The PDK used here is IHP SG13G2 with a modified .lib file: the timing, capacitance and power values were changed, while the .lef, .gds and wire RC files are unchanged. All results below are for the modified .lib, and differ from what the original PDK gives.

===== src/rtl/regfile_pkg.sv =====
// Shared types and helpers for the multi-port register file.
// The byte merge is used by both the write path and the read-port bypass.
package regfile_pkg;

    typedef enum logic {
        CLEAR = 1'b0,
        IDLE  = 1'b1
    } rf_state_t;

    localparam int unsigned BYTE_W = 8;

    function automatic logic [BYTE_W-1:0] byte_merge(
        input logic [BYTE_W-1:0] old_b,
        input logic [BYTE_W-1:0] new_b,
        input logic              be
    );
        return be ? new_b : old_b;
    endfunction

endpackage


===== src/rtl/regfile_rd_port.sv =====
// One combinational read port: forces zero while busy or for the zero register,
// and otherwise forwards byte-merged write data when the address matches the write.
module regfile_rd_port
    import regfile_pkg::*;
#(
    parameter int unsigned DATA_W   = 32,
    parameter int unsigned ADDR_W   = 5,
    parameter int unsigned BYPASS   = 1,
    parameter int unsigned ZERO_REG = 1
) (
    input  logic                  i_busy,
    input  logic [ADDR_W-1:0]     i_raddr,
    input  logic [DATA_W-1:0]     i_mem_data,
    input  logic                  i_wr_act,
    input  logic [ADDR_W-1:0]     i_waddr,
    input  logic [DATA_W-1:0]     i_wdata,
    input  logic [DATA_W/8-1:0]   i_wbe,
    output logic [DATA_W-1:0]     o_rdata
);

    logic              w_zero;
    logic              w_hit;
    logic [DATA_W-1:0] w_merged;

    always_comb begin
        w_merged = '0;
        w_zero   = i_busy || ((ZERO_REG != 0) && (i_raddr == '0));
        w_hit    = (BYPASS != 0) && i_wr_act && (i_raddr == i_waddr);
        for (int unsigned i = 0; i < DATA_W / 8; i++) begin
            w_merged[8*i +: 8] = byte_merge(i_mem_data[8*i +: 8], i_wdata[8*i +: 8], i_wbe[i]);
        end
        if (w_zero) begin
            o_rdata = '0;
        end else if (w_hit) begin
            o_rdata = w_merged;
        end else begin
            o_rdata = i_mem_data;
        end
    end

endmodule


===== src/rtl/regfile_mp.sv =====
// Multi-read-port register file with byte-enabled write port and a sequential
// clear engine that zeroes one entry per cycle after reset while Busy is high.
module regfile_mp
    import regfile_pkg::*;
#(
    parameter int unsigned DATA_W   = 32,
    parameter int unsigned ADDR_W   = 5,
    parameter int unsigned NUM_RD   = 2,
    parameter int unsigned BYPASS   = 1,
    parameter int unsigned ZERO_REG = 1
) (
    input  logic                       Clk,
    input  logic                       Reset,
    input  logic [NUM_RD*ADDR_W-1:0]   RAddr,
    output logic [NUM_RD*DATA_W-1:0]   RData,
    input  logic [ADDR_W-1:0]          WAddr,
    input  logic [DATA_W-1:0]          WData,
    input  logic [DATA_W/8-1:0]        WByteEn,
    input  logic                       RegWr,
    output logic                       Busy
);

    localparam int unsigned DEPTH = 1 << ADDR_W;

    logic [DATA_W-1:0] r_mem [DEPTH];
    rf_state_t         r_state;
    logic [ADDR_W-1:0] r_clr_idx;
    logic              r_busy;

    rf_state_t         w_state_nxt;
    logic [ADDR_W-1:0] w_clr_idx_nxt;
    logic              w_busy_nxt;
    logic              w_wr_en;
    logic              w_wr_act;
    logic [DATA_W-1:0] w_wr_old;
    logic [DATA_W-1:0] w_wr_data;

    always_ff @(posedge Clk) begin
        if (Reset) begin
            r_state   <= CLEAR;
            r_clr_idx <= '0;
            r_busy    <= 1'b1;
        end else begin
            r_state   <= w_state_nxt;
            r_clr_idx <= w_clr_idx_nxt;
            r_busy    <= w_busy_nxt;
        end
    end

    always_comb begin
        w_state_nxt   = r_state;
        w_clr_idx_nxt = r_clr_idx;
        w_busy_nxt    = r_busy;
        case (r_state)
            CLEAR: begin
                w_clr_idx_nxt = r_clr_idx + ADDR_W'(1);
                w_busy_nxt    = 1'b1;
                if (r_clr_idx == '1) begin
                    w_state_nxt = IDLE;
                    w_busy_nxt  = 1'b0;
                end
            end
            IDLE: begin
                w_busy_nxt = 1'b0;
            end
            default: begin
                w_state_nxt = CLEAR;
                w_busy_nxt  = 1'b1;
            end
        endcase
    end

    assign Busy     = r_busy;
    assign w_wr_act = RegWr && !r_busy;
    assign w_wr_old = r_mem[WAddr];

    always_comb begin
        w_wr_data = '0;
        for (int unsigned i = 0; i < DATA_W / 8; i++) begin
            w_wr_data[8*i +: 8] = byte_merge(w_wr_old[8*i +: 8], WData[8*i +: 8], WByteEn[i]);
        end
        w_wr_en = RegWr && (r_state == IDLE) && (WByteEn != '0)
                  && !((ZERO_REG != 0) && (WAddr == '0));
    end

    // Clear engine and write port share the array; the clear always wins while CLEAR.
    always_ff @(posedge Clk) begin
        if (!Reset) begin
            if (r_state == CLEAR) begin
                r_mem[r_clr_idx] <= '0;
            end else if (w_wr_en) begin
                r_mem[WAddr] <= w_wr_data;
            end
        end
    end

    for (genvar g = 0; g < NUM_RD; g++) begin : g_rd
        logic [DATA_W-1:0] w_mem_rd;
        assign w_mem_rd = r_mem[RAddr[g*ADDR_W +: ADDR_W]];

        regfile_rd_port #(
            .DATA_W   (DATA_W),
            .ADDR_W   (ADDR_W),
            .BYPASS   (BYPASS),
            .ZERO_REG (ZERO_REG)
        ) u_rd_port (
            .i_busy     (r_busy),
            .i_raddr    (RAddr[g*ADDR_W +: ADDR_W]),
            .i_mem_data (w_mem_rd),
            .i_wr_act   (w_wr_act),
            .i_waddr    (WAddr),
            .i_wdata    (WData),
            .i_wbe      (WByteEn),
            .o_rdata    (RData[g*DATA_W +: DATA_W])
        );
    end

endmodule


===== config.mk =====
export PLATFORM = ihp-sg13g2
export DESIGN_NAME = regfile_mp
export DESIGN_NICKNAME = d
export VERILOG_FILES = /design/src/rtl/regfile_pkg.sv /design/src/rtl/regfile_rd_port.sv /design/src/rtl/regfile_mp.sv
export SDC_FILE = /design/constraint.sdc
export NUM_CORES = 1
export LEC_CHECK = 0
export ABC_AREA = 1
export BUFFER_PORTS_ARGS = -buffer_cell sg13g2_buf_2
export CAP_MARGIN = 25
export CORE_UTILIZATION = 60
export DETAILED_ROUTE_END_ITERATION = 16
export GPL_TIMING_DRIVEN = 1
export LIB_FILES = /design/modified/sg13g2_stdcell_typ_1p20V_25C.lib
export MAX_ROUTING_LAYER = Metal4
export PLACE_DENSITY = 0.79
export SKIP_CTS_REPAIR_TIMING = 1
export SYNTH_ARGS = -nofsm -noshare
export SYNTH_HDL_FRONTEND = slang
export SYNTH_SLANG_ARGS = --single-unit

===== constraint.sdc =====
create_clock -name Clk -period 6.9 [get_ports Clk]
set_clock_uncertainty 0.2 [all_clocks]
set_input_delay 0.69 -clock Clk [delete_from_list [all_inputs] [get_ports Clk]]
set_output_delay 0.69 -clock Clk [all_outputs]
set_load 0.05 [all_outputs]

===== ihp-sg13g2_excerpts/config.mk =====
# From ihp-sg13g2/config.mk (excerpt)
# The design's config.mk overrides what is set with ?=.
export DONT_USE_CELLS += \
sg13g2_lgcp_1 \
sg13g2_sighold \
sg13g2_slgcp_1 \
sg13g2_dfrbp_2
export IO_PLACER_V ?= Metal2
export IO_PLACER_H ?= Metal3
export CORE_MARGIN ?= 17.5
export PLACE_DENSITY ?= 0.65
export MIN_ROUTING_LAYER    ?= Metal2
export MAX_ROUTING_LAYER    ?= Metal5

===== ihp-sg13g2_excerpts/tech.lef =====
# From ihp-sg13g2/lef/sg13g2_tech.lef (excerpt)
LAYER Metal2
  TYPE ROUTING ;
  DIRECTION VERTICAL ;
  PITCH 0.48 ;
  WIDTH 0.20 ;
END Metal2
LAYER Metal3
  TYPE ROUTING ;
  DIRECTION HORIZONTAL ;
  PITCH 0.42 ;
  WIDTH 0.20 ;
END Metal3
LAYER Metal4
  TYPE ROUTING ;
  DIRECTION VERTICAL ;
  PITCH 0.48 ;
  WIDTH 0.20 ;
END Metal4
LAYER Metal5
  TYPE ROUTING ;
  DIRECTION HORIZONTAL ;
  PITCH 0.42 ;
  WIDTH 0.20 ;
END Metal5
# From ihp-sg13g2/lef/sg13g2_stdcell.lef (excerpt)
SITE CoreSite
  CLASS CORE ;
  SIZE 0.48 BY 3.78 ;
END CoreSite

===== ihp-sg13g2_excerpts/setRC.tcl =====
# From ihp-sg13g2/setRC.tcl (excerpt)
# kohm/um and pF/um, for estimates until the routed wires are extracted.
set_layer_rc -layer Metal2 -resistance 2.53519E-03 -capacitance 1.69121E-04
set_layer_rc -layer Metal3 -resistance 1.54329E-03 -capacitance 1.82832E-04
set_layer_rc -layer Metal4 -resistance 6.31424E-04 -capacitance 1.66454E-04
set_layer_rc -layer Metal5 -resistance 6.84051E-04 -capacitance 8.57431E-05
set_wire_rc -signal -resistance 2.07259E-03 -capacitance 1.73072E-04
set_wire_rc -clock -resistance 2.48603E-03 -capacitance 1.44812E-04

===== ihp-sg13g2_excerpts/modified/cells.lib =====
/* Modified .lib (not the original IHP SG13G2 values) */
/* An excerpt, not the whole library; the values are the modified ones that the flow read. It holds,
   for a selection of cell families, the type with the most total area after synthesis of the first
   run. Some cells of the worst setup path after synthesis of the first run are included. Delay
   tables are given for some arcs of that path, cut to the rows and columns near its slews and
   loads. Further tables are examples, with their first few index points only. Other cells,
   attributes and tables are omitted. */
/* /design/modified/sg13g2_stdcell_typ_1p20V_25C.lib (modified) */
library (sg13g2_stdcell_typ_1p20V_25C) {
  delay_model : table_lookup;
  capacitive_load_unit (1,pf);
  leakage_power_unit : "1pW";
  time_unit : "1ns";
  voltage_unit : "1V";
  nom_voltage : 1.2;
  power_lut_template (POWER_7x7ds1) {
    variable_1 : input_transition_time;
    variable_2 : total_output_net_capacitance;
  }
  lu_table_template (TIMING_DELAY_7x7ds1) {
    variable_1 : input_net_transition;
    variable_2 : total_output_net_capacitance;
  }
  power_lut_template (passive_POWER_7x1ds1) {
    variable_1 : input_transition_time;
  }
  cell (sg13g2_a21oi_1) {
    area : 9.072;
    cell_leakage_power : 139.662;
    pin (Y) {
      direction : "output";
      function : "!((A1*A2)+B1)";
      timing () {
        related_pin : "A2";
        timing_sense : negative_unate;
        timing_type : combinational;
        cell_rise (TIMING_DELAY_7x7ds1) {
          index_1 ("0.0966, 0.174");
          index_2 ("0.039, 0.0648, 0.108");
          values ( \
            "0.393859, 0.583547, 0.901075", \
            "0.43032, 0.620222, 0.937802" \
          );
        }
      }
      internal_power () {
        related_pin : "B1";
        rise_power (POWER_7x7ds1) {
          index_1 ("0.0186, 0.0966");
          index_2 ("0.001, 0.0234");
          values ( \
            "0.00297645, 0.00357032", \
            "0.00289756, 0.00324001" \
          );
        }
      }
    }
    pin (A1) {
      direction : "input";
      capacitance : 0.00352629;
      rise_capacitance : 0.00349353;
      fall_capacitance : 0.00355905;
    }
    pin (A2) {
      direction : "input";
      capacitance : 0.0035679;
      rise_capacitance : 0.00362211;
      fall_capacitance : 0.0035137;
    }
    pin (B1) {
      direction : "input";
      capacitance : 0.0033676;
      rise_capacitance : 0.0034501;
      fall_capacitance : 0.00328511;
    }
  }
  cell (sg13g2_and2_1) {
    area : 9.072;
    pin (X) {
      direction : "output";
      function : "(A*B)";
      timing () {
        related_pin : "A";
        timing_sense : positive_unate;
        timing_type : combinational;
        cell_rise (TIMING_DELAY_7x7ds1) {
          index_1 ("0.0186, 0.0966, 0.174");
          index_2 ("0.001, 0.0234, 0.039");
          values ( \
            "0.0848608, 0.172905, 0.228845", \
            "0.126064, 0.215354, 0.271196", \
            "0.153102, 0.24345, 0.299581" \
          );
        }
      }
    }
    pin (A) {
      direction : "input";
      capacitance : 0.00355958;
      rise_capacitance : 0.00356212;
      fall_capacitance : 0.00355704;
    }
    pin (B) {
      direction : "input";
      capacitance : 0.00355057;
      rise_capacitance : 0.0036253;
      fall_capacitance : 0.00347584;
    }
  }
  cell (sg13g2_and3_1) {
    area : 12.7008;
    cell_leakage_power : 131.996;
    pin (X) {
      direction : "output";
      function : "(A*B*C)";
    }
    pin (A) {
      direction : "input";
      capacitance : 0.00355001;
      rise_capacitance : 0.00354004;
      fall_capacitance : 0.00355996;
    }
    pin (B) {
      direction : "input";
      capacitance : 0.00352017;
      rise_capacitance : 0.00357914;
      fall_capacitance : 0.00346121;
    }
    pin (C) {
      direction : "input";
      capacitance : 0.00353147;
      rise_capacitance : 0.00360725;
      fall_capacitance : 0.00345569;
    }
  }
  cell (sg13g2_buf_1) {
    area : 7.2576;
    cell_leakage_power : 100.388;
    pin (X) {
      direction : "output";
      function : "A";
      timing () {
        related_pin : "A";
        timing_sense : positive_unate;
        timing_type : combinational;
        cell_rise (TIMING_DELAY_7x7ds1) {
          index_1 ("0.0186, 0.0966, 0.174");
          index_2 ("0.001, 0.0234");
          values ( \
            "0.0725633, 0.16836", \
            "0.121142, 0.217873", \
            "0.15153, 0.249337" \
          );
        }
      }
    }
    pin (A) {
      direction : "input";
      capacitance : 0.00344035;
      rise_capacitance : 0.00348495;
      fall_capacitance : 0.00339576;
    }
  }
  cell (sg13g2_dfrbpq_1) {
    area : 48.9888;
    cell_leakage_power : 306.31;
    pin (Q) {
      direction : "output";
      function : "IQ";
      timing () {
        related_pin : "CLK";
        timing_sense : non_unate;
        timing_type : rising_edge;
        cell_rise (TIMING_DELAY_7x7ds1) {
          index_1 ("0.0186, 0.0966, 0.174");
          index_2 ("0.001, 0.0234");
          values ( \
            "0.12036, 0.170598", \
            "0.14929, 0.199971", \
            "0.169055, 0.219643" \
          );
        }
      }
    }
    pin (CLK) {
      direction : "input";
      capacitance : 0.00376676;
      rise_capacitance : 0.00403832;
      fall_capacitance : 0.00344995;
      internal_power () {
        rise_power (passive_POWER_7x1ds1) {
          index_1 ("0.0186, 0.0966");
          values ( \
            "0.0174539, 0.0168436" \
          );
        }
      }
    }
    pin (D) {
      direction : "input";
      capacitance : 0.00193068;
      rise_capacitance : 0.00191696;
      fall_capacitance : 0.00194442;
    }
    pin (RESET_B) {
      direction : "input";
      capacitance : 0.00691786;
      rise_capacitance : 0.00693136;
      fall_capacitance : 0.0069066;
    }
    ff (IQ,IQN) {
      clear : "RESET_B'";
      clocked_on : "CLK";
      next_state : "D";
    }
  }
  cell (sg13g2_inv_1) {
    area : 5.4432;
    cell_leakage_power : 74.3438;
    pin (Y) {
      direction : "output";
      function : "!(A)";
      timing () {
        related_pin : "A";
        timing_sense : negative_unate;
        timing_type : combinational;
        cell_rise (TIMING_DELAY_7x7ds1) {
          index_1 ("0.0186, 0.0966");
          index_2 ("0.001, 0.0234, 0.039");
          values ( \
            "0.0166574, 0.0687665, 0.103791", \
            "0.0322651, 0.103177, 0.139597" \
          );
        }
      }
    }
    pin (A) {
      direction : "input";
      capacitance : 0.00410045;
      rise_capacitance : 0.00417446;
      fall_capacitance : 0.00402647;
    }
  }
  cell (sg13g2_mux2_1) {
    area : 18.144;
    cell_leakage_power : 179.827;
    pin (X) {
      direction : "output";
      function : "(!S*A0)+(S*A1)";
      timing () {
        related_pin : "A0";
        timing_sense : positive_unate;
        timing_type : combinational;
        cell_rise (TIMING_DELAY_7x7ds1) {
          index_1 ("0.0186, 0.0966");
          index_2 ("0.001, 0.0234, 0.039");
          values ( \
            "0.0637652, 0.120764, 0.156591", \
            "0.0924288, 0.149696, 0.185601" \
          );
        }
      }
    }
    pin (A0) {
      direction : "input";
      capacitance : 0.00428205;
      rise_capacitance : 0.00434744;
      fall_capacitance : 0.00421664;
    }
    pin (A1) {
      direction : "input";
      capacitance : 0.0044423;
      rise_capacitance : 0.00450743;
      fall_capacitance : 0.00437717;
    }
    pin (S) {
      direction : "input";
      capacitance : 0.00777748;
      rise_capacitance : 0.00784875;
      fall_capacitance : 0.00770621;
    }
  }
  cell (sg13g2_nand2_1) {
    area : 7.2576;
    cell_leakage_power : 78.8082;
    pin (Y) {
      direction : "output";
      function : "!(A*B)";
      timing () {
        related_pin : "A";
        timing_sense : negative_unate;
        timing_type : combinational;
        cell_fall (TIMING_DELAY_7x7ds1) {
          index_1 ("0.0186, 0.0966");
          index_2 ("0.001, 0.0234");
          values ( \
            "0.0413045, 0.170075", \
            "0.0725157, 0.226871" \
          );
        }
      }
    }
    pin (A) {
      direction : "input";
      capacitance : 0.00328996;
      rise_capacitance : 0.00333751;
      fall_capacitance : 0.00324241;
    }
    pin (B) {
      direction : "input";
      capacitance : 0.00339506;
      rise_capacitance : 0.00352947;
      fall_capacitance : 0.00326063;
    }
  }
  cell (sg13g2_nor2_1) {
    area : 7.2576;
    cell_leakage_power : 53.9003;
    pin (Y) {
      direction : "output";
      function : "!(A+B)";
      timing () {
        related_pin : "B";
        timing_sense : negative_unate;
        timing_type : combinational;
        cell_fall (TIMING_DELAY_7x7ds1) {
          index_1 ("0.0966, 0.174, 0.3294");
          index_2 ("0.001, 0.0234, 0.039");
          values ( \
            "0.0570194, 0.158111, 0.207492", \
            "0.0719976, 0.203487, 0.261608", \
            "0.0909073, 0.271338, 0.346244" \
          );
        }
      }
    }
    pin (A) {
      direction : "input";
      capacitance : 0.00398329;
      rise_capacitance : 0.00394596;
      fall_capacitance : 0.00402063;
    }
    pin (B) {
      direction : "input";
      capacitance : 0.00382397;
      rise_capacitance : 0.00392053;
      fall_capacitance : 0.0037274;
    }
  }
  cell (sg13g2_o21ai_1) {
    area : 9.072;
    cell_leakage_power : 98.7792;
    pin (Y) {
      direction : "output";
      function : "!((A1+A2)*B1)";
      timing () {
        related_pin : "A1";
        timing_sense : negative_unate;
        timing_type : combinational;
        cell_rise (TIMING_DELAY_7x7ds1) {
          index_1 ("0.0186, 0.0966");
          index_2 ("0.001, 0.0234");
          values ( \
            "0.0554784, 0.18561", \
            "0.0791391, 0.212507" \
          );
        }
      }
      internal_power () {
        related_pin : "B1";
        rise_power (POWER_7x7ds1) {
          index_1 ("0.0186, 0.0966, 0.174");
          index_2 ("0.001, 0.0234, 0.039");
          values ( \
            "0.00277909, 0.00362184, 0.00360933", \
            "0.00252741, 0.00323452, 0.00329847", \
            "0.00277073, 0.00299714, 0.0032209" \
          );
        }
      }
    }
    pin (A1) {
      direction : "input";
      capacitance : 0.00455159;
      rise_capacitance : 0.00467664;
      fall_capacitance : 0.00442654;
    }
    pin (A2) {
      direction : "input";
      capacitance : 0.00450981;
      rise_capacitance : 0.00476218;
      fall_capacitance : 0.00425744;
    }
    pin (B1) {
      direction : "input";
      capacitance : 0.004333;
      rise_capacitance : 0.00445449;
      fall_capacitance : 0.00421151;
    }
  }
  cell (sg13g2_tiehi) {
    area : 7.2576;
    cell_leakage_power : 66.1954;
    pin (L_HI) {
      direction : "output";
      function : "1";
    }
  }
  cell (sg13g2_xor2_1) {
    area : 14.5152;
    cell_leakage_power : 114.587;
    pin (X) {
      direction : "output";
      function : "(A^B)";
      timing () {
        related_pin : "A";
        timing_sense : non_unate;
        timing_type : combinational;
        cell_rise (TIMING_DELAY_7x7ds1) {
          index_1 ("0.0186, 0.0966");
          index_2 ("0.001, 0.0234");
          values ( \
            "0.0528536, 0.1716", \
            "0.0786056, 0.20139" \
          );
        }
      }
    }
    pin (A) {
      direction : "input";
      capacitance : 0.00700923;
      rise_capacitance : 0.00709265;
      fall_capacitance : 0.00692579;
    }
    pin (B) {
      direction : "input";
      capacitance : 0.00626544;
      rise_capacitance : 0.00636446;
      fall_capacitance : 0.00616643;
    }
  }
}

The following results are with the modified .lib, not the original.
# The excerpt's cells in the synthesized netlist of the first run
[synth_cells_by_type]
columns = ["lib_cell", "n", "area_um2"]
rows = [
  ["dfrbpq_1", 1031, 50507.5],
  ["o21ai_1", 3668, 33276.1],
  ["a21oi_1", 697, 6323.2],
  ["buf_1", 536, 3890.1],
  ["inv_1", 672, 3657.8],
  ["nand2_1", 436, 3164.3],
  ["nor2_1", 282, 2046.6],
  ["mux2_1", 70, 1270.1],
  ["and3_1", 33, 419.1],
  ["xor2_1", 6, 87.1],
  ["and2_1", 2, 18.1],
  ["tiehi", 1, 7.3],
  ["types not in the excerpt (21)", 825, 10545.3],
  ["total", 8259, 115212.6],
]

# Worst setup path after synthesis of the first run, arc by arc
# No wires, ideal clock.
[synth_launch]
path_kind = "input to output"
input_arrival_ns = 0.6900
[synth_arcs]
columns = ["lib_cell", "pins", "edge_in_out", "input_transition_ns", "fanout", "output_load_pF", "arc_delay_ns", "t_out_ns"]
rows = [
  ["buf_4", "A -> X", "fall -> fall", 0.0000, 9, 0.0323, 0.1098, 0.7998],
  ["inv_1", "A -> Y", "fall -> rise", 0.0564, 1, 0.0040, 0.0326, 0.8323],
  ["buf_2", "A -> X", "rise -> rise", 0.0262, 9, 0.0335, 0.1599, 0.9922],
  ["nor2_1", "B -> Y", "rise -> fall", 0.1143, 1, 0.0040, 0.0747, 1.0669],
  ["nor4_1", "B -> Y", "fall -> rise", 0.0498, 1, 0.0036, 0.2001, 1.2670],
  ["and2_1", "A -> X", "rise -> rise", 0.1649, 1, 0.0035, 0.1599, 1.4269],
  ["buf_1", "A -> X", "rise -> rise", 0.0428, 4, 0.0134, 0.1406, 1.5675],
  ["nand2_1", "A -> Y", "rise -> fall", 0.0939, 1, 0.0034, 0.0879, 1.6554],
  ["buf_1", "A -> X", "fall -> fall", 0.0628, 7, 0.0295, 0.2057, 1.8610],
  ["buf_2", "A -> X", "fall -> fall", 0.1433, 10, 0.0366, 0.2358, 2.0968],
  ["a21oi_1", "A2 -> Y", "fall -> rise", 0.1017, 1, 0.0500, 0.4772, 2.5739],
]
[synth_path_end]
t_arrival_ns = 2.5739
required_ns = 6.0100
slack_ns = 3.4361

The following results are with the modified .lib, not the original.
==> impl_metrics.sql, run 1 <==
INSERT INTO impl_metrics (metric_group, metric, value, unit) VALUES
('run_status', 'status', 'complete, but fails checks', ''),
('run_status', 'violations', 'max-fanout violations', ''),
('critical_path', 'setup.worst_path.class', 'in -> out', ''),
('sta', 'slew_limit_headroom', '0.372', ''),
('routing', 'routed-wl-metal3', '152', 'mm'),
('finish', 'final.fill_count', '9441', ''),
('critical_path', 'worstSetupEndpointType', 'output pin', ''),
('job', 'maxCapViolations', '0', ''),
('synthesis', 'avgSynthCellArea', '13.9', 'µm²'),
('placed_design', 'routabilityCongestion', '0.781', ''),
('die', 'initial_core_util', '0.605', ''),
('global_routing', 'grt_pass1_vias', '62623', ''),
('finish', 'layout_cell_share_with_drive_strength_beyond_1', '0.0377', ''),
('clocking', 'cts_num_sinks', '1031', ''),
('global_routing', 'grt_max_degree', '17', ''),
('die', 'core_area', '190000', 'µm²'),
('placed_design', 'preCtsSetupSlack', '1.63', 'ns'),
('critical_path', 'crit_path_frequent_cell', 'sg13g2_buf_1', ''),
('synthesis', 'part_of_the_yosys_area_used_for_sequential_elements', '0.438', ''),
('synthesis', 'synth_top_area_frac', '0.438', ''),
('die', 'die_h', '473', 'µm'),
('die', 'taps', '0', ''),
('clocking', 'clock-root-buffer', 'sg13g2_buf_16', ''),
('sta', 'worst_slew_pin_slew', '1.57', 'ns'),
('synthesis', 'synth.lib_cells_used.distinct', '33', ''),
('critical_path', 'worst_path_dominant_cell_family', 'buffers and inverters', ''),
('critical_path', 'timing.critical_path.required', '6.01', 'ns'),
('global_routing', 'overflow', '0', ''),
('power', 'overall_power', '0.0212', 'W'),
('routing', 'drc_violation_count_after_routing', '0', ''),
('power', 'power.ir.vdd_worst', '4.92', 'mV'),
('sta', 'timing.final.hold_violations', '0', ''),
('synthesis', 'yosys_warnings', '1', ''),
('routing', 'metal4_length', '40.7', 'mm'),
('synthesis', 'netlist_instances', '8259', ''),
('critical_path', 'cp_data_arrival_time', '4.54', 'ns'),
('clocking', 'cts_made_buffers', '178', ''),
('die', 'floorplan.die_area', '224000', 'µm²'),
('die', 'rows', '115', ''),
('critical_path', 'cp_num_buf_inv', '9', ''),
('critical_path', 'worstPathCellList', 'buf_2, inv_1, buf_1, buf_1, buf_1, buf_1, buf_1, buf_1, o21ai_1, o21ai_1, o21ai_1, a21oi_1, o21ai_1, a21oi_1, buf_2', ''),
('synthesis', 'synth_largest_area_cell', 'sg13g2_dfrbpq_1', ''),
('routing', 'route.final.wire_length', '331', 'mm'),
('critical_path', 'timing.critical_path.from_type', 'input port', ''),
('sta', 'totalNegativeSetupSlack', '0', 'ns'),
('routing', 'drt_iter0_drc', '7636', ''),
('global_routing', 'grt_first_pass_wirelength', '482', 'mm'),
('sta', 'setup_viol_count_final', '0', ''),
('routing', 'wl_per_cell', '34.0', 'µm'),
('critical_path', 'worst_path_max_delay_cell', 'sg13g2_buf_1', ''),
('die', 'chipWidth', '473', 'µm'),
('placed_design', 'port_buffers', '118', ''),
('global_routing', 'antenna_violations_before_repair', '2', ''),
('min_path', 'min-delay-path-class', 'reg -> reg', ''),
('critical_path', 'cp_slowest_stage_delay', '0.54', 'ns'),
('finish', 'finalNetCount', '9779', ''),
('synthesis', 'synthesis.area', '115000', 'µm²'),
('global_routing', 'gr-usage-all-layers', '0.253', ''),
('routing', 'antenna_nets_post_route', '0', ''),
('clocking', 'clkSlewWorstSetupHoldPaths', '0.04', 'ns'),
('power', 'power-per-cell-area', '164', 'nW/µm²'),
('clocking', 'clk_buf_depth', '4', ''),
('sta', 'fanout_violations', '1', ''),
('routing', 'post_drt_via_cell_ratio', '7.12', ''),
('sta', 'final_critical_path_setup_slack', '1.47', 'ns'),
('sta', 'fin_crit', '5.43', 'ns'),
('synthesis', 'ys_top_cells_by_area', 'sg13g2_dfrbpq_1 (44%), sg13g2_o21ai_1 (29%), sg13g2_a21oi_1 (5.5%)', ''),
('critical_path', 'crit_path_max_fanout', '8', ''),
('power', 'p_leak', '4610', 'nW'),
('synthesis', 'synth-seq-cells', '1031', ''),
('sta', 'achievable-frequency', '184', 'MHz'),
('sta', 'period_share', '0.787', ''),
('sta', 'timing.final.max_slew_violations', '0', ''),
('sta', 'rsz0062_at_grt', 'no', ''),
('routing', 'drt_pre_antenna_iters', '6', ''),
('clocking', 'tritoncts', 'done', ''),
('placed_design', 'dpl.hpwl', '255', 'mm'),
('routing', 'routedLengthmetal2', '138', 'mm'),
('die', 'design.portCount', '119', ''),
('clocking', 'cts.htree.levels', '5', ''),
('clocking', 'clock_latency', '0.73', 'ns'),
('routing', 'via_count', '69202', ''),
('finish', 'area_growth_syn_to_layout', '12.2', '%');
worst reg2reg max path: stages, from the launching register on:
cell             delay [ns]
sg13g2_dfrbpq_1        0.18
sg13g2_nand2_2         0.09
sg13g2_nor2b_2         0.08
sg13g2_o21ai_1         0.18
sg13g2_buf_1           0.31
sg13g2_o21ai_1         0.30
sg13g2_inv_2           0.08
sg13g2_nor2_2          0.50
sg13g2_buf_1           0.52
sg13g2_nand3_1         0.83
sg13g2_buf_1           0.52
sg13g2_buf_1           0.43
sg13g2_o21ai_1         0.17
sg13g2_o21ai_1         0.07
routing by layer:
metal / vias to the layer above / GRT usage / part of all wire
Metal1: 31102 / - / -
Metal2: 32317 / 0.432 / 0.42
Metal3: 5783 / 0.301 / 0.46
Metal4: 0 / 0.0145 / 0.12
Metal5: - / - / 0
state kept, by name, indices dropped and copies added, names as in the netlist:
name,flops
r_state,1
r_mem,1024
r_clr_idx,5
Busy,1
cell usage in the layout, fill, tap and decap left out, drive strengths merged, types with 3 or more instances in the layout:
cell type	n
a21o	6
a21oi	697
and3	33
buf	1409
dfrbpq	1031
dlygate4sd3	3
inv	683
mux2	70
nand2	461
nand2b	31
nand3	176
nand3b	4
nand4	39
nor2	296
nor2b	20
nor3	56
o21ai	3668
tiehi	1031
xor2	6
metrics by stage:
step	area [µm²]	cells	utilization	hold WS (ns)
after floorplan	123000	9289	-	0.0208
after global placement	121000	9542	0.637	0.0279
after detailed placement	121000	9542	0.637	0.0308
after CTS	129000	9722	0.679	-0.0656
after global routing	129000	9726	0.680	0.0392
final	129000	9726	0.680	0.0391
Yosys cell counts (all sizes together):
master,n
nor3,56
inv,683
nand4,39
a21oi,697
a221oi,2
xor2,6
a21o,6
nand2b,31
and3,33
nor2b,20
and2,2
tiehi,1
nor2,296
mux2,70
buf,975
nand3b,4
nor4,1
dfrbpq,1031
dlygate4sd2,1
nand2,461
nand3,176
o21ai,3668
report_power, final:
part	internal [W]	switching, W
registers	0.0127	0.000000894
logic	0.000300	0.000811
clock network	0.00491	0.00249
final timing paths:
path	start	slack, ns	end	cells after the start
setup / recovery	RAddr[2]	1.47	RData[30]	15
hold / removal	r_mem[23][31]	0.04	r_mem[23][31]	2
setup reg to reg	r_state	2.37	r_mem[7][30]	13
hold reg to reg	r_mem[23][31]	0.04	r_mem[23][31]	2
logic make-up after synthesis:
group                     after synthesis  share of synthesized area
AOI/OAI and AO/OA                    4373                      0.345
other                                   1                  0.0000630
muxes                                  70                     0.0110
buffers and inverters                1659                      0.126
and+or+nand+nor                      1119                     0.0793
DFF                                  1031                      0.438
xor gates and xnor gates                6                   0.000756
layout make-up:
type / count / area, µm² / area share
Inverter: 683 / 3770 / 0.0292
Multi-Input combinational cell: 5568 / 50200 / 0.388
Antenna cell: 1 / 5.44 / 0.0000421
Timing Repair Buffer: 1232 / 9230 / 0.0714
Tie cell: 1031 / 7480 / 0.0579
Sequential cell: 1031 / 50500 / 0.391
Clock buffer: 180 / 8130 / 0.0629
Note: power is estimated with default switching activity, not from simulation.
==> inputs of run 2 (changes only) <==
ABC_AREA = 0   (was 1)
PLACE_DENSITY = 0.8   (was 0.79)
clock period = 5.2 ns   (was 6.9 ns; I/O delays follow)
The following results are with the modified .lib, not the original.
==> run 2 against run 1 <==
The run still ends with max-fanout violations unresolved. Cell area decreased by 6.8%. Clock power increased by 32%. Count of clock-buffer cells in the layout unchanged. Critical path depth decreased by 6. Register-to-register slack got worse by 1.1 ns. Utilization increased by 1.0 points. Synthesized area decreased by 7.9%. Non-clock buffer count decreased by 564. Critical endpoint is now RData[48]. Sequential share of layout area increased by 2.9 points.
==> impl_metrics.sql, run 2 <==
INSERT INTO impl_metrics (metric_group, metric, value, unit) VALUES
('die', 'floorplan.die_area', '207000', 'µm²'),
('synthesis', 'synth.lib_cells_used.distinct', '38', ''),
('synthesis', 'avgSynthCellArea', '24.3', 'µm²'),
('finish', 'final.fill_count', '7317', ''),
('power', 'clock_power_share', '0.347', ''),
('synthesis', 'synth-main-ff-cell', 'sg13g2_dfrbpq_1', ''),
('clocking', 'tritoncts', 'done', ''),
('global_routing', 'antenna_violations_before_repair', '0', ''),
('critical_path', 'worstPathCellList', 'buf_2, buf_1, xnor2_1, nand4_1, nor3_1, a21oi_1, nand2_1, o21ai_1, buf_2', ''),
('power', 'p_sw', '0.00388', 'W'),
('run_status', 'violations', 'max-fanout violations', ''),
('die', 'die_h', '455', 'µm'),
('die', 'rows', '110', ''),
('placed_design', 'instance_count_after_placement_with_tap_cells_included', '5496', ''),
('routing', 'drc_violation_count_after_routing', '0', ''),
('placed_design', 'preCtsSetupSlack', '0.381', 'ns'),
('global_routing', 'grt_busiest_layer', 'Metal2', ''),
('finish', 'finalCoreUtilization', '0.690', ''),
('die', 'core_area', '175000', 'µm²'),
('routing', 'route.final.wire_length', '245', 'mm'),
('die', 'taps', '0', ''),
('routing', 'post_drt_via_cell_ratio', '7.21', ''),
('sta', 'timing.final.hold_violations', '0', ''),
('synthesis', 'synthesis.area', '106000', 'µm²'),
('die', 'chipWidth', '455', 'µm'),
('sta', 'rsz0062_at_grt', 'no', ''),
('routing', 'drt_pre_antenna_iters', '6', ''),
('routing', 'drt_iter0_drc', '3418', ''),
('power', 'sw_frac_of_total', '0.138', ''),
('synthesis', 'netlist_instances', '4360', ''),
('routing', 'antenna_nets_post_route', '0', ''),
('synthesis', 'synth_top_area_frac', '0.476', ''),
('critical_path', 'worst_path_dominant_cell_family', 'simple AND/OR/NAND/NOR gates', ''),
('global_routing', 'use_metal3', '0.244', ''),
('critical_path', 'cp_data_arrival_time', '4.25', 'ns'),
('die', 'initial_core_util', '0.607', ''),
('sta', 'totalNegativeSetupSlack', '0', 'ns'),
('critical_path', 'cp_num_buf_inv', '3', ''),
('sta', 'fin_crit', '4.97', 'ns'),
('clocking', 'clk_buf_depth', '4', ''),
('clocking', 'clock-root-buffer', 'sg13g2_buf_16', ''),
('synthesis', 'part_of_the_yosys_area_used_for_sequential_elements', '0.476', ''),
('global_routing', 'metal4_usage', '0.0122', ''),
('finish', 'area_growth_syn_to_layout', '13.6', '%'),
('critical_path', 'timing.critical_path.from_type', 'input port', ''),
('clocking', 'clkSlewWorstSetupHoldPaths', '0.04', 'ns'),
('synthesis', 'yosys_warnings', '1', ''),
('critical_path', 'worstSetupEndpointType', 'output pin', ''),
('clocking', 'cts_num_sinks', '1031', ''),
('finish', 'largest_register_ffs', '1024', ''),
('global_routing', 'overflow', '0', ''),
('sta', 'timing.final.max_slew_violations', '0', ''),
('critical_path', 'cp_slowest_stage_delay', '1.07', 'ns'),
('synthesis', 'synth_largest_area_cell', 'sg13g2_dfrbpq_1', ''),
('global_routing', 'global_route.usage.metal2', '0.350', ''),
('placed_design', 'port_buffers', '118', ''),
('clocking', 'cts.htree.levels', '5', ''),
('power', 'design_internal_power', '0.0243', 'W'),
('sta', 'period_share', '0.956', ''),
('synthesis', 'synth_commonest_cells', 'sg13g2_mux2_1 (1270), sg13g2_dfrbpq_1 (1031), sg13g2_mux4_1 (386)', ''),
('critical_path', 'timing.critical_path.required', '4.48', 'ns'),
('power', 'p_leak', '4280', 'nW'),
('sta', 'setup_viol_count_final', '0', ''),
('routing', 'wl_per_cell', '43.1', 'µm'),
('finish', 'finalNetCount', '5738', ''),
('job', 'maxCapViolations', '0', ''),
('critical_path', 'worst_path_max_delay_cell', 'sg13g2_a21oi_1', ''),
('routing', 'via_count', '40984', ''),
('power', 'seq_power_share', '0.601', ''),
('synthesis', 'synth.most_common_cell', 'sg13g2_mux2_1', ''),
('sta', 'hold-worst-slack', '0.0674', 'ns'),
('sta', 'slew_limit_headroom', '0.363', ''),
('sta', 'achievable-frequency', '201', 'MHz'),
('power', 'power.ir.vdd_worst', '5.68', 'mV'),
('global_routing', 'grt_max_degree', '17', ''),
('finish', 'finish.cell_count_without_fillers', '5684', ''),
('finish', 'max_flop_register', 'r_mem', ''),
('placed_design', 'dpl.hpwl', '182', 'mm'),
('global_routing', 'gr-usage-all-layers', '0.205', ''),
('critical_path', 'setup.worst_path.class', 'in -> out', ''),
('finish', 'top_regs', 'r_mem x1024, r_clr_idx x5', ''),
('sta', 'fanout_violations', '1', ''),
('finish', 'layout_cell_share_with_drive_strength_beyond_1', '0.0781', ''),
('min_path', 'min-delay-path-class', 'reg -> reg', ''),
('clocking', 'clock_latency', '0.74', 'ns'),
('finish', 'final_cell_mix', 'sg13g2_mux2_1 (1270), sg13g2_dfrbpq_1 (1031), sg13g2_tiehi (1031)', ''),
('placed_design', 'routabilityCongestion', '0.669', ''),
('power', 'power-per-cell-area', '234', 'nW/µm²'),
('finish', 'most_common_library_cell_in_the_layout_ignoring_fill_and_taps', 'sg13g2_mux2_1', ''),
('sta', 'worst_slew_pin_slew', '1.60', 'ns'),
('critical_path', 'crit_path_frequent_cell', 'sg13g2_buf_2', ''),
('clocking', 'cts_made_buffers', '178', ''),
('finish', 'insertedDiodeCount', '0', ''),
('global_routing', 'grt_pass1_vias', '41599', ''),
('critical_path', 'crit_path_max_fanout', '8', ''),
('die', 'design.portCount', '119', ''),
('run_status', 'status', 'complete, but fails checks', ''),
('synthesis', 'synth-seq-cells', '1031', ''),
('synthesis', 'ys_top_cells_by_area', 'sg13g2_dfrbpq_1 (48%), sg13g2_mux2_1 (22%), sg13g2_mux4_1 (14%)', ''),
('power', 'power_frac_comb', '0.052', ''),
('sta', 'final_critical_path_setup_slack', '0.231', 'ns'),
('global_routing', 'grt_first_pass_wirelength', '353', 'mm');
[run 2: worst paths after layout]
path	from	endpoint	slack (ns)	cells after the start
hold / removal	r_mem[16][15]	r_mem[16][15]	0.07	1
hold reg to reg	r_mem[16][15]	r_mem[16][15]	0.07	1
setup reg to reg	r_state	r_mem[29][26]	1.32	7
setup / recovery	RAddr[7]	RData[48]	0.23	9
[run 2: kinds of logic after synthesis]
family / count (synthesis) / share of synthesized area
AO/OA/AOI/OAI: 456 / 0.0493
XOR/XNOR: 14 / 0.00192
buffers and inverters: 569 / 0.0625
flip-flops: 1031 / 0.476
multiplexers: 1662 / 0.357
other: 1 / 0.0000684
AND/OR/NAND/NOR: 627 / 0.0528
[run 2: metal layers]
| metal | share of wire | vias to the layer above | routed length [µm] |
|---|---|---|---|
| Metal1 | - | 19155 | - |
| Metal2 | 0.48 | 19930 | 117000 |
| Metal3 | 0.46 | 1899 | 112000 |
| Metal4 | 0.065 | 0 | 15900 |
| Metal5 | 0 | - | 0 |
[run 2: layout make-up]
type                       instances  area [µm²]  area share
multi-input combinational       2759       48900       0.406
sequential                      1031       50500       0.419
tie                             1031        7480      0.0621
clock buffer                     180        8130      0.0675
inverter                          15        81.6    0.000678
timing repair buffer             668        5390      0.0447
[run 2: through the flow]
step / power (W) / instance area [µm²]
finish: 0.0282 / 121000
global route: 0.0285 / 121000
CTS: 0.0281 / 120000
detailed placement: 0.0186 / 112000
global placement: 0.0186 / 112000
floorplan: 0.0184 / 114000
[run 2: power by group through the flow]
stage               combinational (W)  sequential, W  clock [W]
finish                        0.00147         0.0169    0.00978
global route                  0.00151         0.0169     0.0101
CTS                           0.00142         0.0169    0.00975
detailed placement            0.00142         0.0171          0
global placement              0.00141         0.0171          0
floorplan                     0.00122         0.0171          0
==> inputs of run 3 (changes only) <==
SYNTH_HIERARCHICAL = 1   (was unset)
The following results are with the modified .lib, not the original.
==> run 3 against run 2 <==
Wire length decreased by 8.8%. Non-clock buffer count decreased by 20. Synthesized cell count decreased by 13%. First-iteration DRC count decreased by 40%. Worst setup slack improved by 0.70 ns. Largest power group unchanged. Fmax increased by 17%. Sequential cell count unchanged. Largest cell class unchanged. Via count decreased by 13%. Count of clock-buffer cells in the layout unchanged. The flow still finishes with violations (max-fanout violations). Critical endpoint is now r_mem[22][25]. Power increased by 0.65%. Combinational power increased by 14%.
==> impl_metrics.sql, run 3 <==
INSERT INTO impl_metrics (metric_group, metric, value, unit) VALUES
('run_status', 'status', 'complete, but fails checks', ''),
('run_status', 'violations', 'max-fanout violations', ''),
('sta', 'totalNegativeSetupSlack', '0', 'ns'),
('sta', 'rsz0062_at_grt', 'no', ''),
('finish', 'max_flop_register', 'r_mem', ''),
('power', 'power.ir.vdd_worst', '9.50', 'mV'),
('die', 'floorplan.die_area', '204000', 'µm²'),
('critical_path', 'worstRegToRegCells', '8', ''),
('sta', 'timing.final.max_slew_violations', '0', ''),
('routing', 'wl_per_cell', '43.1', 'µm'),
('clocking', 'cts_made_buffers', '178', ''),
('die', 'die_h', '452', 'µm'),
('synthesis', 'synth_commonest_cells', 'sg13g2_mux2_1 (1140), sg13g2_dfrbpq_1 (1031), sg13g2_mux4_1 (631)', ''),
('routing', 'drc_violation_count_after_routing', '0', ''),
('die', 'initial_core_util', '0.608', ''),
('finish', 'finalCoreUtilization', '0.706', ''),
('synthesis', 'ys_top_cells_by_area', 'sg13g2_dfrbpq_1 (48%), sg13g2_mux4_1 (23%), sg13g2_mux2_1 (20%)', ''),
('clocking', 'cts_num_sinks', '1031', ''),
('global_routing', 'antenna_violations_before_repair', '1', ''),
('finish', 'post-route-cell-area', '121000', 'µm²'),
('power', 'overall_power', '0.0284', 'W'),
('routing', 'antenna_nets_post_route', '0', ''),
('synthesis', 'synth.lib_cells_used.distinct', '35', ''),
('global_routing', 'grt_max_degree', '17', ''),
('job', 'maxCapViolations', '0', ''),
('power', 'sw_frac_of_total', '0.134', ''),
('synthesis', 'synth.most_common_cell', 'sg13g2_mux2_1', ''),
('clocking', 'clock_latency', '0.73', 'ns'),
('critical_path', 'cp_data_arrival_time', '4.70', 'ns'),
('finish', 'area_growth_syn_to_layout', '16.1', '%'),
('critical_path', 'timing.critical_path.required', '5.63', 'ns'),
('synthesis', 'netlist_instances', '3814', ''),
('sta', 'fanout_violations', '1', ''),
('routing', 'route.final.wire_length', '224', 'mm'),
('finish', 'largest_register_ffs', '1024', ''),
('sta', 'achievable-frequency', '234', 'MHz'),
('clocking', 'clkSlewWorstSetupHoldPaths', '0.04', 'ns'),
('power', 'design_internal_power', '0.0246', 'W'),
('min_path', 'whs_path_depth', '1', ''),
('clocking', 'clock-root-buffer', 'sg13g2_buf_16', ''),
('finish', 'top_regs', 'r_mem x1024, r_clr_idx x5', ''),
('sta', 'fin_crit', '4.26', 'ns'),
('synthesis', 'synth-main-ff-cell', 'sg13g2_dfrbpq_1', ''),
('placed_design', 'routabilityCongestion', '0.608', ''),
('synthesis', 'synth_largest_area_cell', 'sg13g2_dfrbpq_1', ''),
('die', 'taps', '0', ''),
('clocking', 'clk_buf_depth', '4', ''),
('power', 'p_sw', '0.00379', 'W'),
('sta', 'period_share', '0.820', ''),
('routing', 'drt_pre_antenna_iters', '6', ''),
('clocking', 'cts.htree.levels', '5', ''),
('synthesis', 'synthesis.area', '104000', 'µm²'),
('global_routing', 'gr-usage-all-layers', '0.191', ''),
('power', 'power-per-cell-area', '234', 'nW/µm²'),
('power', 'seq_power_share', '0.597', ''),
('placed_design', 'port_buffers', '118', ''),
('critical_path', 'crit_path_max_fanout', '8', ''),
('die', 'design.portCount', '119', ''),
('synthesis', 'part_of_the_yosys_area_used_for_sequential_elements', '0.485', ''),
('synthesis', 'avgSynthCellArea', '27.3', 'µm²'),
('global_routing', 'overflow', '0', ''),
('min_path', 'min-delay-path-class', 'reg -> reg', ''),
('sta', 'worst_slew_pin_slew', '1.25', 'ns'),
('sta', 'slew_limit_headroom', '0.502', ''),
('power', 'clock_power_share', '0.344', ''),
('routing', 'drt_iter0_drc', '2056', ''),
('clocking', 'tritoncts', 'done', ''),
('power', 'power_frac_comb', '0.059', ''),
('routing', 'via_count', '35647', ''),
('placed_design', 'placement.cell_area', '113000', 'µm²'),
('critical_path', 'setup.worst_path.class', 'in -> reg', ''),
('critical_path', 'worstSetupEndpointType', 'register', ''),
('global_routing', 'grt_pass1_vias', '37767', ''),
('sta', 'timing.final.hold_violations', '0', ''),
('synthesis', 'yosys_warnings', '5', ''),
('global_routing', 'grt_first_pass_wirelength', '322', 'mm'),
('die', 'chipWidth', '452', 'µm'),
('critical_path', 'timing.critical_path.from_type', 'input port', ''),
('routing', 'post_drt_via_cell_ratio', '6.87', ''),
('synthesis', 'synth-seq-cells', '1031', ''),
('power', 'p_leak', '4030', 'nW'),
('die', 'rows', '109', ''),
('synthesis', 'synth_top_area_frac', '0.485', ''),
('die', 'core_area', '171000', 'µm²'),
('finish', 'most_common_library_cell_in_the_layout_ignoring_fill_and_taps', 'sg13g2_mux2_1', ''),
('placed_design', 'dpl.hpwl', '160', 'mm'),
('finish', 'finalNetCount', '5242', ''),
('finish', 'layout_cell_share_with_drive_strength_beyond_1', '0.0777', ''),
('finish', 'final_cell_mix', 'sg13g2_mux2_1 (1140), sg13g2_dfrbpq_1 (1031), sg13g2_tiehi (1031)', ''),
('sta', 'setup_viol_count_final', '0', '');
==> run 3: cell count changes after synthesis, moves of 42 or more <==
cell	previous run	this run
sg13g2_o21ai_1	92	23
sg13g2_a21o_1	45	2
sg13g2_nand2_1	206	91
sg13g2_a22oi_1	108	2
sg13g2_a21oi_1	75	11
sg13g2_a221oi_1	136	3
sg13g2_mux2_1	1270	1140
sg13g2_buf_2	179	262
sg13g2_buf_8	48	6
sg13g2_and2_1	89	166
sg13g2_buf_4	164	28
sg13g2_mux4_1	386	631
==> run 3: layout make-up <==
type,instances,area [µm²]
tie cells,1031,7480
inverters,15,81.6
clock buffers,180,8130
repair buffers,648,5470
flip-flops and latches,1031,50500
multi-input cells,2283,49300
diodes,1,5.44
fillers,6844,50500
==> run 3: worst paths after layout <==
check,start,endpoint,slack [ns]
worst min-delay path,r_mem[18][12],r_mem[18][12],0.07
worst min register to register,r_mem[18][12],r_mem[18][12],0.07
worst max register to register,r_state,r_mem[22][25],1.38
worst max-delay path,Reset,r_mem[22][25],0.94
==> run 3: power groups by stage <==
stage	Clock, W	Sequential, W	Combinational (W)
2_1_floorplan	0	0.0171	0.00148
3_3_place_gp	0	0.0171	0.00164
3_5_place_dp	0	0.0171	0.00164
4_1_cts	0.00975	0.0169	0.00164
5_1_grt	0.0100	0.0169	0.00173
6_report	0.00975	0.0169	0.00168
==> run 3: per-layer routing <==
metal / GRT usage / vias to the layer above / routed length (µm)
Metal1: - / 17656 / -
Metal2: 0.322 / 17237 / 112000
Metal5: - / - / 0
Metal3: 0.237 / 754 / 105000
Metal4: 0.00476 / 0 / 5960
==> run 3: stage by stage <==
stage | hold WS, ns | std cells | worst slack (ns)
floorplan | 0.0522 | 4844 | 1.59
global placement | 0.0596 | 4987 | 0.916
detailed placement | 0.0619 | 4988 | 0.929
CTS | -0.237 | 5168 | 1.03
global route | 0.00342 | 5189 | 0.798
finish | 0.0692 | 5189 | 0.935
==> run 3: cell families (layout without fill, tap and decap cells) <==
family,after synthesis,count (layout),share of synthesized area
multiplexers,1771,1771,0.429
flip-flops,1031,1031,0.485
buffers and inverters,499,843,0.0419
AND/OR/NAND/NOR,454,454,0.0378
AO/OA/AOI/OAI,44,44,0.00425
XOR/XNOR,14,14,0.00195
other,1,1032,0.0000697
==> run 3: critical path, stage by stage <==
cell                  delay [ns]
sg13g2_dlygate4sd3_1        0.57
sg13g2_buf_2                0.22
sg13g2_nand3b_1             0.32
sg13g2_buf_1                0.33
sg13g2_a21oi_2              0.21
sg13g2_a21oi_1              0.33
sg13g2_nor2_1               0.48
sg13g2_buf_1                0.40
sg13g2_nand2_1              1.04
sg13g2_mux2_1               0.26
